File: config.mk
export PLATFORM = asap7
export DESIGN_NAME = ldm_stm_sequencer
export DESIGN_NICKNAME = d
export VERILOG_FILES = /design/src/rtl/ldm_stm_sequencer_pkg.sv /design/src/rtl/ldm_stm_sequencer_prio_enc16.sv /design/src/rtl/ldm_stm_sequencer.sv
export SDC_FILE = /design/constraint.sdc
export NUM_CORES = 1
export LEC_CHECK = 0
export CAP_MARGIN = 20
export CORE_MARGIN = 1.5
export CORE_UTILIZATION = 62
export CORNER = TC
export CTS_CLUSTER_SIZE = 14
export DETAILED_ROUTE_END_ITERATION = 16
export DONT_BUFFER_PORTS = 1
export PLACE_DENSITY = 0.91
export SYNTH_ARGS = -nofsm -noshare
export SYNTH_HDL_FRONTEND = slang
export SYNTH_SLANG_ARGS = --single-unit
export TNS_END_PERCENT = 10
File: constraint.sdc
# times in ps, capacitances in fF
create_clock -name clk -period 1825 [get_ports clk]
set_clock_uncertainty 20 [all_clocks]
set_input_delay 365 -clock clk [delete_from_list [all_inputs] [get_ports clk]]
set_output_delay 365 -clock clk [all_outputs]
set_load 1 [all_outputs]
File: src/rtl/ldm_stm_sequencer_pkg.sv
// Shared constants for the LDM/STM block-transfer sequencer: addressing modes,
// architectural register indices and FSM state encodings.
package ldm_stm_sequencer_pkg;

  // Addressing modes encoded as {P, U}
  localparam logic [1:0] MODE_DA = 2'b00;
  localparam logic [1:0] MODE_IA = 2'b01;
  localparam logic [1:0] MODE_DB = 2'b10;
  localparam logic [1:0] MODE_IB = 2'b11;

  localparam logic [3:0] REG_LR = 4'd14;
  localparam logic [3:0] REG_PC = 4'd15;

  localparam logic [2:0] S_IDLE  = 3'd0;
  localparam logic [2:0] S_SETUP = 3'd1;
  localparam logic [2:0] S_XFER  = 3'd2;
  localparam logic [2:0] S_WB    = 3'd3;
  localparam logic [2:0] S_DONE  = 3'd4;

endpackage

File: src/rtl/ldm_stm_sequencer_prio_enc16.sv
// 16-input priority encoder (prio_enc16): index of the lowest set bit plus an
// any-bit-set flag. Used to pick the next register of a block transfer.
module ldm_stm_sequencer_prio_enc16 (
  input  logic [15:0] vec,
  output logic [3:0]  idx,
  output logic        any
);

  // Scanning downwards lets the lowest set bit win the last assignment
  always_comb begin
    idx = '0;
    any = 1'b0;
    for (int i = 15; i >= 0; i--) begin
      if (vec[i]) begin
        idx = 4'(i);
        any = 1'b1;
      end
    end
  end

endmodule

File: src/rtl/ldm_stm_sequencer.sv
// LDM/STM sequencer: walks a register list in ascending order, moving one word
// per memory handshake between the register bank and memory.
module ldm_stm_sequencer
  import ldm_stm_sequencer_pkg::*;
#(
  parameter int NREGS  = 16,
  parameter int DATA_W = 32
) (
  input  logic              clk,
  input  logic              reset,
  input  logic              start,
  input  logic              is_load,
  input  logic              pre_idx,
  input  logic              up,
  input  logic              wback,
  input  logic [3:0]        base_sel,
  input  logic [DATA_W-1:0] base_addr,
  input  logic [NREGS-1:0]  reg_list,
  output logic [3:0]        rb_read_sel,
  input  logic [DATA_W-1:0] rb_read_data,
  output logic              rb_write_en,
  output logic [3:0]        rb_write_sel,
  output logic [DATA_W-1:0] rb_write_data,
  output logic              mem_req,
  output logic              mem_we,
  output logic [DATA_W-1:0] mem_addr,
  output logic [DATA_W-1:0] mem_wdata,
  input  logic              mem_ack,
  input  logic [DATA_W-1:0] mem_rdata,
  output logic              busy,
  output logic              done
);

  localparam logic [DATA_W-1:0] ALIGN_MASK = {{(DATA_W-2){1'b1}}, 2'b00};
  localparam logic [DATA_W-1:0] WORD       = DATA_W'(4);

  logic [2:0]        state;
  logic [NREGS-1:0]  list_r;
  logic [DATA_W-1:0] addr_r;
  logic [DATA_W-1:0] base_r;
  logic [3:0]        base_sel_r;
  logic              is_load_r;
  logic              pre_r;
  logic              up_r;
  logic              wb_r;

  logic [3:0]        cur_idx;
  logic              list_any;
  logic [NREGS-1:0]  cur_mask;
  logic              last_reg;
  logic [4:0]        n_regs;
  logic [DATA_W-1:0] four_n;
  logic [DATA_W-1:0] start_addr;
  logic [DATA_W-1:0] new_base;

  ldm_stm_sequencer_prio_enc16 u_prio (
    .vec (list_r),
    .idx (cur_idx),
    .any (list_any)
  );

  assign cur_mask = NREGS'(1) << cur_idx;
  assign last_reg = ((list_r & ~cur_mask) == '0);

  always_comb begin
    n_regs = '0;
    for (int i = 0; i < NREGS; i++) begin
      n_regs = n_regs + 5'(list_r[i]);
    end
  end

  // Decrementing modes still transfer upwards, starting from the lowest word of the block
  always_comb begin
    four_n = DATA_W'(n_regs) << 2;
    case ({pre_r, up_r})
      MODE_IA: start_addr = base_r;
      MODE_IB: start_addr = base_r + WORD;
      MODE_DA: start_addr = base_r - four_n + WORD;
      default: start_addr = base_r - four_n;
    endcase
    start_addr = start_addr & ALIGN_MASK;
    new_base   = (up_r ? (base_r + four_n) : (base_r - four_n)) & ALIGN_MASK;
  end

  // base_r holds the sampled base until SETUP, then the written-back base
  always_ff @(posedge clk) begin
    if (reset) begin
      state      <= S_IDLE;
      list_r     <= '0;
      addr_r     <= '0;
      base_r     <= '0;
      base_sel_r <= '0;
      is_load_r  <= 1'b0;
      pre_r      <= 1'b0;
      up_r       <= 1'b0;
      wb_r       <= 1'b0;
    end else begin
      case (state)
        S_IDLE: begin
          if (start) begin
            list_r     <= reg_list;
            base_r     <= base_addr;
            base_sel_r <= base_sel;
            is_load_r  <= is_load;
            pre_r      <= pre_idx;
            up_r       <= up;
            wb_r       <= wback;
            state      <= S_SETUP;
          end
        end
        S_SETUP: begin
          addr_r <= start_addr;
          base_r <= new_base;
          wb_r   <= wb_r && !(is_load_r && list_r[base_sel_r]);
          state  <= list_any ? S_XFER : S_DONE;
        end
        S_XFER: begin
          if (mem_ack) begin
            list_r <= list_r & ~cur_mask;
            addr_r <= addr_r + WORD;
            if (last_reg) begin
              state <= wb_r ? S_WB : S_DONE;
            end
          end
        end
        S_WB:    state <= S_DONE;
        S_DONE:  state <= S_IDLE;
        default: state <= S_IDLE;
      endcase
    end
  end

  // Outputs decode from state; STM data and LDM writes pass through combinationally
  always_comb begin
    rb_read_sel   = '0;
    rb_write_en   = 1'b0;
    rb_write_sel  = '0;
    rb_write_data = '0;
    mem_req       = 1'b0;
    mem_we        = 1'b0;
    mem_addr      = '0;
    mem_wdata     = '0;
    busy          = 1'b0;
    done          = 1'b0;
    case (state)
      S_SETUP: busy = 1'b1;
      S_XFER: begin
        busy     = 1'b1;
        mem_req  = 1'b1;
        mem_addr = addr_r;
        mem_we   = !is_load_r;
        if (!is_load_r) begin
          rb_read_sel = cur_idx;
          mem_wdata   = rb_read_data;
        end else if (mem_ack) begin
          rb_write_en   = 1'b1;
          rb_write_sel  = cur_idx;
          rb_write_data = mem_rdata;
        end
      end
      S_WB: begin
        busy          = 1'b1;
        rb_write_en   = 1'b1;
        rb_write_sel  = base_sel_r;
        rb_write_data = base_r;
      end
      S_DONE:  done = 1'b1;
      default: ;
    endcase
  end

endmodule

# Yosys cells after proc, flatten, opt, wreduce, memory -nomap -nowiden
# Index checks and enable logic that the tools add are counted.
# totals
output_inout_bits,109
reg_bits,91
wordCells,127
input_bits,124
# classes
muxes,69
n_shift,1
eq_ne,9
order_cmp,1
addsub,20
bitwise,2
reduce_logical,16
# ops
cell,count
32-bit two-way mux,8
32-bit case mux with 2 select lines,3
32-bit by 3-bit adder with 32-bit output (second input constant),3
32-bit case mux with 3 select lines,1
4-bit two-way mux,20
5-bit by 1-bit adder with 5-bit output,11
32-bit by 7-bit adder with 32-bit output,1
16-bit two-way mux,2
16-bit case mux with 2 select lines,1
32-bit by 7-bit subtractor with 32-bit output,1
1-bit two-way mux,24
16-bit AND,1
16-bit logical NOT,1
16-bit inverter,1
1-bit by 4-bit left shift with 16-bit output (first input constant),1
3-bit two-way mux,5
3-bit case mux with 4 select lines,1
4-bit case mux with 2 select lines,1
3-bit by 2-bit equality test with 1-bit output (second input constant),2
2-bit inequality test (second input constant),3
2-bit AND reduction,3
3-bit AND reduction,2
2-bit nonzero test,3
4-bit by 1-bit adder with 5-bit output,1
other kinds (15),18

# Logic depth before layout (Yosys ltp)
# Gate-level depths: netlist of run 1.
# logic_depth
depth_word,23
mapped_depth,31
ltp_nobuf,30

# Modules after synthesis
# A second synthesis of run 1 with hierarchy kept.
# unflattened
hier_cells,1426
area_unflattened_um2,157.799
# by_module_without_submodules
mod,n_inst,cells_each,area_per_inst_um2,seq_area_each_um2
ldm_stm_sequencer,1,1390,154.752,25.952
ldm_stm_sequencer_prio_enc16,1,36,3.047,0.000

# Worst setup path after synthesis of run 1
# No wires, ideal clock.
# synth_timing
path_kind,register to register
from,reg list_r[0]
to,reg base_r[31]
n_path_buf,1
t_required_ps,1787.1
path_stages_with_launch,30
t_arrival_ps,1146.6
path_slack_ps,640.5
period_less_slack_ps,1184.5
setup_time_ps,17.9
path_cell_list,DFFHQNx1 > BUFx2 > INVx1 > FAx1 > FAx1 > INVx1 > FAx1 > INVx1 > FAx1 > AND2x2 > FAx1 > FAx1 > INVx1 > FAx1 > FAx1 > INVx1 > FAx1 > OR4x1 > OR4x1 > OR2x2 > OR4x1 > OR4x1 > OR3x1 > OR3x1 > OR3x1 > OR4x1 > INVx1 > AO21x1 > AO32x1 > OA21x2
# synth_between
elab_chain_cells,18
elab_cells_between_ends,19
classes_between,add/sub (17); mux (2)
# synth_rtl
item,line,text
from (decl),ldm_stm_sequencer.sv:38,logic [NREGS-1:0] list_r;
from (signal assigned),ldm_stm_sequencer.sv:101,list_r <= reg_list;
from (signal assigned),ldm_stm_sequencer.sv:119,list_r <= list_r & ~cur_mask;
1-bit by 1-bit adder with 2-bit output *,ldm_stm_sequencer.sv:68,n_regs = n_regs + 5'(list_r[i]);
2-bit by 1-bit adder with 3-bit output *,ldm_stm_sequencer.sv:68,
3-bit by 1-bit adder with 4-bit output *,ldm_stm_sequencer.sv:68,
4-bit by 1-bit adder with 5-bit output *,ldm_stm_sequencer.sv:68,
5-bit by 1-bit adder with 5-bit output * (11 in a row),ldm_stm_sequencer.sv:68,
32-bit by 7-bit subtractor with 32-bit output or 32-bit by 7-bit adder with 32-bit output (tied branches),ldm_stm_sequencer.sv:82,new_base = (up_r ? (base_r + four_n) : (base_r - four_n)) & ALIGN_MASK;
32-bit two-way mux *,ldm_stm_sequencer.sv:82,
32-bit case mux with 2 select lines *,ldm_stm_sequencer.sv:98,case (state)
to (signal assigned),ldm_stm_sequencer.sv:102,base_r <= base_addr;
to (signal assigned),ldm_stm_sequencer.sv:113,base_r <= new_base;
to (decl),ldm_stm_sequencer.sv:40,logic [DATA_W-1:0] base_r;
# Every way passes the cells marked *; elsewhere a longest branch is shown, timed or not.
# A chain may end at the register's enable or synchronous reset.

# Worst setup path after layout of run 1
# layout_timing
from,reg list_r[0]
to,reg base_r[30]
# Same word-level chain as after synthesis.

==> metrics.md, run 1 <==
| Metric | Value |
|---|---|
| Status | `complete, no violations` |
| Setup CP Type | `flop to flop` |
| Area of the die | `348 um^2` |
| R2R Setup Slk | `457 ps` |
| GRT Overall Usage | `around 14%` |
| F_max | `0.731 GHz` |
| Most frequent cells in the layout | `127 x AO21x1, 117 x INVx1, 116 x AND3x1, 88 x DFFHQNx1, 87 x AND2x2` |
| Unrepaired setup endpoints after global routing | `false` |
| Hold Path Sink | `addr_r[27]` |
| Actual slew at the worst max-slew pin | `roughly 250 ps` |
| Clock transition at path regs | `~30 ps` |
| Cell Area, Synth | `152 um^2` |
| Slew HR | `between 20% and 30%` |
| Worst Setup Start Kind | `flop` |
| Crit Path Max Fanout | `10` |
| RR Startpoint | `list_r[0]` |
| Max incr delay on CP | `approximately 120 ps` |
| Grt total ovfl | `0` |
| PortBufs | `0` |
| R2R depth | `28` |
| Tmin final | `around 1400 ps` |
| Final hold violations | `0` |
| Worst Setup SP | `list_r[0]` |
| Vias in the first global route | `around 11,000` |
| Via count | `13,300` |
| Clock sinks | `slightly below 90` |
| Number of post-CTS setup repair buffers | `0` |
| Core Region | `around 240 um^2` |
| Pin count of the biggest net entering global routing | `90` |
| Area Growth Syn to Fin | `-2.05%` |
| Seq/Total Area, Yosys | `between 15 and 20%` |
| GP Congestion | `~0.65` |
| DRC | `0` |
| Final WL | `approximately 4.1 mm` |
| Drt pass-1 iters | `4` |
| Layout Cells excl Fill | `~1,400` |
| Max_cap viols | `0` |
| Final Cycle Share | `~75%` |
| Warnings from Yosys | `1` |
| Yosys reg bits | `between 80 and 90` |
| Min-Delay Path Depth | `1` |
| Unique masters post-synth | `45` |
| Worst hold path type | `flop to flop` |
| Most common cell after layout, fill and taps aside | `AO21x1` |
| Post-DP HPWL | `around 3.1 mm` |
| CP endpoint kind | `flop` |
| Wire per inst | `just under 3 um` |
| Ports | `233` |
| FFs w/ async S/R, synth | `0%` |
| Setup tns final | `0 ps` |
| Post-route ant nets | `0` |
| First-pass GRT wire length | `just over 6 mm` |
| Hold path startpoint | `addr_r[27]` |
| Initial Util | `between 60% and 70%` |
| Most used DFF post-synth | `DFFHQNx1` |
| # hold bufs at CTS | `0` |
| Die height | `between 15 and 20 um` |
| Setup violations, final | `0` |
| Post_cts resized | `0` |
| Chip width | `between 15 and 20 um` |
| Root Driver | `BUFx4` |
| Max Root-Sink Buffers | `2` |
| 1st-iter DRT viols | `425` |
| Crit-path slowest cell | `FAx1` |
| Reg2Reg Capture Point | `base_r[30]` |
| H-tree depth | `3` |
| Worst skew pair latency | `roughly 70 ps` |
| Nets | `between 1,000 and 1,500` |
| CP required | `approximately 1900 ps` |
| Ant. Diodes | `0` |
| CTS tree | `built` |
| Cts bufs inserted | `9` |
| Syn Area/Cell | `between 0.1 and 0.15 um^2` |
| Share of layout cells above drive strength 1 | `approximately 28%` |
| Vias per cell | `9.55` |
| Cells after synthesis | `~1,400` |
| Cell mode on critical path | `FAx1` |
| Final-report max-slew violation count | `0` |
| Site row count | `57` |
| Placed Cells | `1,374` |
| Critical path data arrival time | `between 1000 and 1500 ps` |
==> area by class of cell <==
type                       count  area (um^2)
clock buffer                  12         1.59
tie                            2       0.0875
fill                        1176         91.4
tap                          114         3.32
clock inverter                 4        0.379
multi-input combinational   1043          112
sequential                    89         26.0
inverter                     119         5.25
timing repair buffer           7        0.612
==> metrics by stage <==
step	hold slack (ps)	util [%]	area (um^2)	setup WS [ps]
after floorplan	41.4	-	152	640
after global placement	44.1	61.1	147	497
after detailed placement	44.8	61.1	147	473
after CTS	45.1	61.9	149	467
after global routing	48.0	61.9	149	422
final	45.3	61.9	149	457
==> flip-flops by register name (all words and copies together) (netlist names), 3 cells and up <==
name	flops
list_r	16
addr_r	30
base_sel_r	4
state	3
base_r	32
==> cells in the mapped netlist (all sizes together) (5+ instances only) <==
cell type | number | area share [%]
FA | 14 | 1.9
DFFHQN | 89 | 17
OA31 | 6 | 0.86
OAI21 | 26 | 2.0
AND3 | 116 | 6.7
OR5 | 5 | 0.38
NOR2 | 60 | 3.5
NAND2 | 75 | 4.4
AND4 | 44 | 3.0
OR4 | 20 | 1.3
XNOR2 | 59 | 6.2
AO21 | 127 | 7.3
BUF | 121 | 6.0
AOI22 | 6 | 0.58
AND2 | 87 | 5.0
OR3 | 60 | 3.5
AO22 | 5 | 0.43
OR2 | 30 | 1.7
AO32 | 71 | 5.5
OA21 | 72 | 4.8
XOR2 | 10 | 1.1
AND5 | 12 | 0.92
AO221 | 16 | 1.5
AOI211 | 9 | 1.0
INV | 119 | 3.4
OA211 | 55 | 4.2
AO31 | 9 | 1.4
AOI21 | 32 | 2.5
==> per-layer routing <==
metal  global-route usage [%]  wire length, um  vias to the layer above
M1                          -                -                     4730
M2                       32.7             1280                     6856
M3                       24.9             1790                     1505
M4                       5.47              870                      173
M5                       4.22              198                        8
M6                          0                2                        0
M7                          0                0                        -
==> how the worst max path moves through the flow <==
stage | endpoint | slack [ps] | cells past startpoint
global placement | base_r[31] | 497 | 28
global route | base_r[30] | 422 | 28
floorplan | base_r[31] | 640 | 29
detailed placement | base_r[31] | 473 | 28
CTS | base_r[30] | 467 | 28
finish | base_r[30] | 457 | 28
==> cells by family after synthesis <==
logic type | share of synthesized area [%]
and+or+nand+nor | 31.1
AOI/OAI and AO/OA | 33.1
buffers and inverters | 9.44
DFF | 17.1
xor gates and xnor gates | 7.30
adders and majority gates | 1.97
other | 0.0288
==> worst max-delay path: cells and delay by family, from the launching register on <==
| family | cells | cell delay [ps] |
|---|---|---|
| fa+ha+maj | 9 | 591 |
| simple gates | 11 | 454 |
| buf+inv | 5 | 127 |
| flops | 1 | 89 |
| compound gates | 2 | 45 |
| xor+xnor | 1 | 35 |
Power of run 1 is left out: the tool's default activity adds up to more than one toggle a clock period on the data nets, which glitch-free logic cannot reach.
==> inputs of run 2 (changes only) <==
Clock period 1825 ps to 1380 ps, I/O delays scaled along.
==> run 2 against run 1 <==
Against the previous run:
- non-clock buffer count grew 3
- global-route usage increased by 0.10 points
- clock-buffer cell count up 1
- first-iteration DRC count rose by 3.3%
- critical path type unchanged
==> metrics.md, run 2 (same netlist as run 1, synthesis figures left out) <==
| Metric | Value |
|---|---|
| Status | `complete, no violations` |
| Worst Setup Start Kind | `flop` |
| Area Growth Syn to Fin | `-1.98% (about the same)` |
| Die height | `18.7 um (unchanged)` |
| Initial Util | `63.2% (unchanged)` |
| Critical Path Stages | `29 (+3.6%)` |
| Post_cts resized | `0 (unchanged)` |
| Final hold violations | `0 (unchanged)` |
| Final-report max-slew violation count | `0 (unchanged)` |
| F_max | `0.754 GHz (+3.1%)` |
| GRT Overall Usage | `13.8% (+0.10 points)` |
| Top cell family by delay on the critical path | `adder cells` |
| Worst hold path type | `flop to flop` |
| Most frequent cells in the layout | `127 x AO21x1, 117 x INVx1, 116 x AND3x1, 88 x DFFHQNx1, 87 x AND2x2` |
| Post-route ant nets | `0 (unchanged)` |
| Actual slew at the worst max-slew pin | `259 ps (+6.17 ps)` |
| Max_cap viols | `0 (unchanged)` |
| CTS tree | `built` |
| Area of the die | `348 um^2 (unchanged)` |
| Cts bufs inserted | `9 (unchanged)` |
| Max reg flops | `32 (unchanged)` |
| GP Congestion | `0.636 (-1.3%)` |
| Top flop regs | `base_r: 32 flops, addr_r: 30 flops, list_r: 16 flops` |
| Vias per cell | `9.64 (+0.96%)` |
| Grt total ovfl | `0 (unchanged)` |
| Layout Cells excl Fill | `1,391 (+0.072%)` |
| Via count | `13,400 (+1.0%)` |
| Worst skew pair latency | `69 ps (about the same)` |
| DRC | `0 (unchanged)` |
| Cell mode on critical path | `FAx1` |
| Fill cells | `1,227 (+4.3%)` |
| H-tree depth | `3 (unchanged)` |
| CP required | `1424 ps (-448 ps)` |
| Final WL | `4.18 mm (+0.89%)` |
| Most common cell after layout, fill and taps aside | `AO21x1` |
| Critical path data arrival time | `1371 ps (-44 ps)` |
| CP bufs+invs | `6 (+1)` |
| Hold Path Sink | `addr_r[27]` |
| Crit-path slowest cell | `FAx1` |
| 1st-iter DRT viols | `439 (+3.3%)` |
| Ant. Diodes | `0 (unchanged)` |
| Max incr delay on CP | `110 ps (-12 ps)` |
| Max Root-Sink Buffers | `2 (unchanged)` |
| Placed Cells | `1,375 (+0.073%)` |
| # hold bufs at CTS | `0 (unchanged)` |
| Vias in the first global route | `11,400 (+1.5%)` |
| Hold path startpoint | `addr_r[27]` |
| Post-DP HPWL | `3.16 mm (+0.76%)` |
| Chip width | `18.7 um (unchanged)` |
| Site row count | `57 (unchanged)` |
| Min-Delay Path Depth | `1 (unchanged)` |
| Root Driver | `BUFx4` |
| Unrepaired setup endpoints after global routing | `false` |
| Tmin final | `1327 ps (-40.9 ps)` |
| Reg2Reg Capture Point | `base_r[30]` |
| Register bank with the most flops | `base_r` |
| Drt pass-1 iters | `4 (unchanged)` |
| Clock sinks | `89 (unchanged)` |
| R2R Setup Slk | `53 ps (-404 ps)` |
| Setup tns final | `0 ps (unchanged)` |
| Share of layout cells above drive strength 1 | `28.3% (+0.056 points)` |
| R2R depth | `29 (+3.6%)` |
| Nets | `1,412 (+0.21%)` |
| RR Startpoint | `list_r[7]` |
| Core Region | `240 um^2 (unchanged)` |
| Clock transition at path regs | `26 ps (-4 ps)` |
| Pin count of the biggest net entering global routing | `89 (-1.1%)` |
| First-pass GRT wire length | `6.20 mm (+0.32%)` |
| Final Cycle Share | `96.2% (+21 points)` |
| Wire per inst | `3.01 um (+0.82%)` |
| PortBufs | `0 (unchanged)` |
| Crit Path Max Fanout | `7 (-3)` |
| Setup violations, final | `0 (unchanged)` |
| Ports | `233 (unchanged)` |
| Slew HR | `19.2% (-1.9 points)` |
| CP endpoint kind | `flop` |
| Setup CP Type | `flop to flop` |
[run 2: cell count changes in the layout (fill, tap and decap cells not counted)]
cell	change
INVx3	-1
INVx6	-2
BUFx2	+1
BUFx3	+3
BUFx4f	-1
BUFx10	+1
[run 2: timing repair]
item                                   4_1_cts  5_1_grt
endpoints found under the hold margin        0        0
setup buffers                                0        2
setup endpoints to repair                    0        3
[run 2: cell type report]
| cell class | count | area, um^2 | area share (%) |
|---|---|---|---|
| sequential | 89 | 26.0 | 17.4 |
| clock inverter | 1 | 0.0729 | 0.0490 |
| clock buffer | 13 | 1.75 | 1.18 |
| tap | 114 | 3.32 | 2.23 |
| multi-input combinational | 1043 | 112 | 74.9 |
| inverter | 119 | 5.25 | 3.53 |
| timing repair buffer | 10 | 0.875 | 0.588 |
| tie | 2 | 0.0875 | 0.0588 |
[run 2: per-layer routing]
layer / GRT usage, % / routed length (um) / vias up / share of wire [%]
M1: - / - / 4733 / -
M2: 31.6 / 1280 / 6959 / 31
M3: 26.2 / 1860 / 1529 / 44
M4: 6.14 / 853 / 182 / 20
M5: 3.56 / 184 / 6 / 4.4
M6: 0 / 2 / 0 / 0.048
M7: 0 / 0 / - / 0
[run 2: metrics by stage]
stage / setup slack (ps) / util [%] / cell area [um^2] / hold WS, ps
detailed placement: 47.2 / 61.2 / 147 / 47.2
finish: 53.1 / 62.0 / 149 / 47.3
floorplan: 195 / - / 152 / 41.4
global route: 5.85 / 62.0 / 149 / 50.1
global placement: 82.3 / 61.2 / 147 / 45.7
CTS: 41.1 / 61.9 / 149 / 47.1
[run 2: worst reg2reg max path: cells and delay by family, from the launching register on]
family	cells	stage delay (ps)
xor+xnor	1	35
simple gates	11	433
flops	1	83
fa+ha+maj	9	574
buf+inv	6	134
compound gates	2	45
[run 2: worst max path at each step]
stage	startpoint	endpoint	slack, ps
2_1_floorplan	list_r[0]	base_r[31]	195
3_3_place_gp	list_r[7]	base_r[31]	82
3_5_place_dp	list_r[7]	base_r[31]	47
4_1_cts	list_r[7]	base_r[31]	41
5_1_grt	list_r[7]	base_r[31]	6
6_report	list_r[7]	base_r[30]	53
Power of run 2 is left out for the same reason.
==> inputs of run 3 (changes only) <==
Settings changed: RECOVER_POWER from default to 100.
==> run 3 against run 2 <==
Against the previous run:
- the flow now finishes with violations (slew limit)
- sequential cell count unchanged
- setup slack worse by 2.4 ps
- utilization about the same
- critical path depth up 1
- clock-buffer cell count unchanged
- via count down 0.23%
- sequential share of layout area about the same
- cell count unchanged
- final area about the same
- critical endpoint is now base_r[31]
- largest cell class unchanged
==> metrics.md, run 3 (same netlist as run 1, synthesis figures left out) <==
| Metric | Value |
|---|---|
| Wire per inst | `3.01 um (+0.17%)` |
| Vias per cell | `9.62 (-0.23%)` |
| DRC | `0 (unchanged)` |
| Nets | `1,412 (unchanged)` |
| Vias in the first global route | `11,400 (unchanged)` |
| Top cell family by delay on the critical path | `adder cells` |
| Worst hold path type | `flop to flop` |
| Setup CP Type | `flop to flop` |
| Via count | `13,400 (-0.23%)` |
| Core Region | `240 um^2 (unchanged)` |
| Slew HR | `-1.22% (-20 points)` |
| R2R Setup Slk | `51 ps (-2 ps)` |
| CP endpoint kind | `flop` |
| Drt pass-1 iters | `4 (unchanged)` |
| CP bufs+invs | `7 (+1)` |
| Ant. Diodes | `0 (unchanged)` |
| Pin count of the biggest net entering global routing | `89 (unchanged)` |
| Most frequent cells in the layout | `127 x AO21x1, 119 x INVx1, 116 x AND3x1, 88 x DFFHQNx1, 87 x AND2x2` |
| Cell mode on critical path | `FAx1` |
| Final-report max-slew violation count | `76 (+76)` |
| Failing checks | `slew limit` |
| GRT Overall Usage | `13.8% (unchanged)` |
| Area of the die | `348 um^2 (unchanged)` |
| Max incr delay on CP | `112 ps (+2 ps)` |
| Actual slew at the worst max-slew pin | `324 ps (+65.3 ps)` |
| Max reg flops | `32 (unchanged)` |
| Post-DP HPWL | `3.16 mm (unchanged)` |
| Initial Util | `63.2% (unchanged)` |
| Grt total ovfl | `0 (unchanged)` |
| Final Cycle Share | `96.3% (+0.17 points)` |
| Crit-path slowest cell | `FAx1` |
| Post-route ant nets | `0 (unchanged)` |
| Share of layout cells above drive strength 1 | `28.2% (-0.16 points)` |
| Max_cap viols | `0 (unchanged)` |
| Clock transition at path regs | `27 ps (about the same)` |
| Final hold violations | `0 (unchanged)` |
| Unrepaired setup endpoints after global routing | `false` |
| Clock sinks | `89 (unchanged)` |
| Top flop regs | `base_r: 32 flops, addr_r: 30 flops, list_r: 16 flops` |
| PortBufs | `0 (unchanged)` |
| Tmin final | `1329 ps (+2.38 ps)` |
| Chip width | `18.7 um (unchanged)` |
| GP Congestion | `0.636 (unchanged)` |
| Max Root-Sink Buffers | `2 (unchanged)` |
| Final WL | `4.19 mm (+0.17%)` |
| Worst Setup Start Kind | `flop` |
| Most common cell after layout, fill and taps aside | `AO21x1` |
| H-tree depth | `3 (unchanged)` |
| Setup violations, final | `0 (unchanged)` |
| Die height | `18.7 um (unchanged)` |
| Setup tns final | `0 ps (unchanged)` |
| Ports | `233 (unchanged)` |
| 1st-iter DRT viols | `438 (-0.23%)` |
| Area Growth Syn to Fin | `-2.05% (about the same)` |
| Crit Path Max Fanout | `7 (unchanged)` |
| Cts bufs inserted | `9 (unchanged)` |
| Status | `complete, but fails checks` |
| Critical path data arrival time | `1373 ps (about the same)` |
| Root Driver | `BUFx4` |
| F_max | `0.752 GHz (-0.18%)` |
| First-pass GRT wire length | `6.20 mm (unchanged)` |
| CP required | `1423 ps (about the same)` |
| Worst skew pair latency | `69 ps (about the same)` |
| CTS tree | `built` |
| Site row count | `57 (unchanged)` |
| Register bank with the most flops | `base_r` |
## run 3: cell types whose count changed in the layout (fill, tap and decap cells not counted)
| cell | change |
|---|---|
| INVx3 | -1 |
| INVx1 | +2 |
| BUFx3 | -5 |
| BUFx2 | +5 |
| INVx2 | -1 |
## run 3: path summary, 6_finish.rpt
check,cells past startpoint,from,end
worst max-delay path,30,list_r[7],base_r[31]
worst min-delay path,1,addr_r[27],addr_r[27]
worst max register to register,30,list_r[7],base_r[31]
worst min register to register,1,addr_r[27],addr_r[27]
## run 3: per-layer routing
layer,vias to the layer above,GRT usage (%),routed length [um]
M6,0,0,4
M3,1551,26.2,1850
M4,198,6.14,871
M1,4733,-,-
M5,10,3.56,194
M7,-,0,0
M2,6886,31.6,1270
## run 3: worst reg2reg max path: cells and delay by family (launching register included)
family,cells,stage delay [ps]
compound gates,3,70
flops,1,83
fa+ha+maj,9,576
buf+inv,7,148
simple gates,11,429
## run 3: metrics by stage
stage          util, %  hold slack (ps)  area [um^2]  instances  worst slack (ps)
2_1_floorplan        -             41.4          152       1374               195
3_3_place_gp      61.2             45.7          147       1375              82.3
3_5_place_dp      61.2             47.2          147       1375              47.2
4_1_cts           61.9             47.1          149       1389              41.1
5_1_grt           61.9             50.1          149       1391              5.28
6_report          61.9             47.5          149       1391              50.7
## run 3: final cells by class
class,instances,area [um^2]
Multi-Input combinational cell,1043,112
Fill cell,1232,91.4
Sequential cell,89,26.0
Inverter,119,5.21
Tap cell,114,3.32
Clock buffer,13,1.75
Timing Repair Buffer,10,0.802
Tie cell,2,0.0875
Clock inverter,1,0.0729
## run 3: what timing repair did
action,4_1_cts,5_1_grt
hold buffers,0,0
hold endpoints to repair,0,0
setup buffers,0,2
setup endpoints to repair,0,3
resized for setup,0,0
Power of run 3 is left out for the same reason.
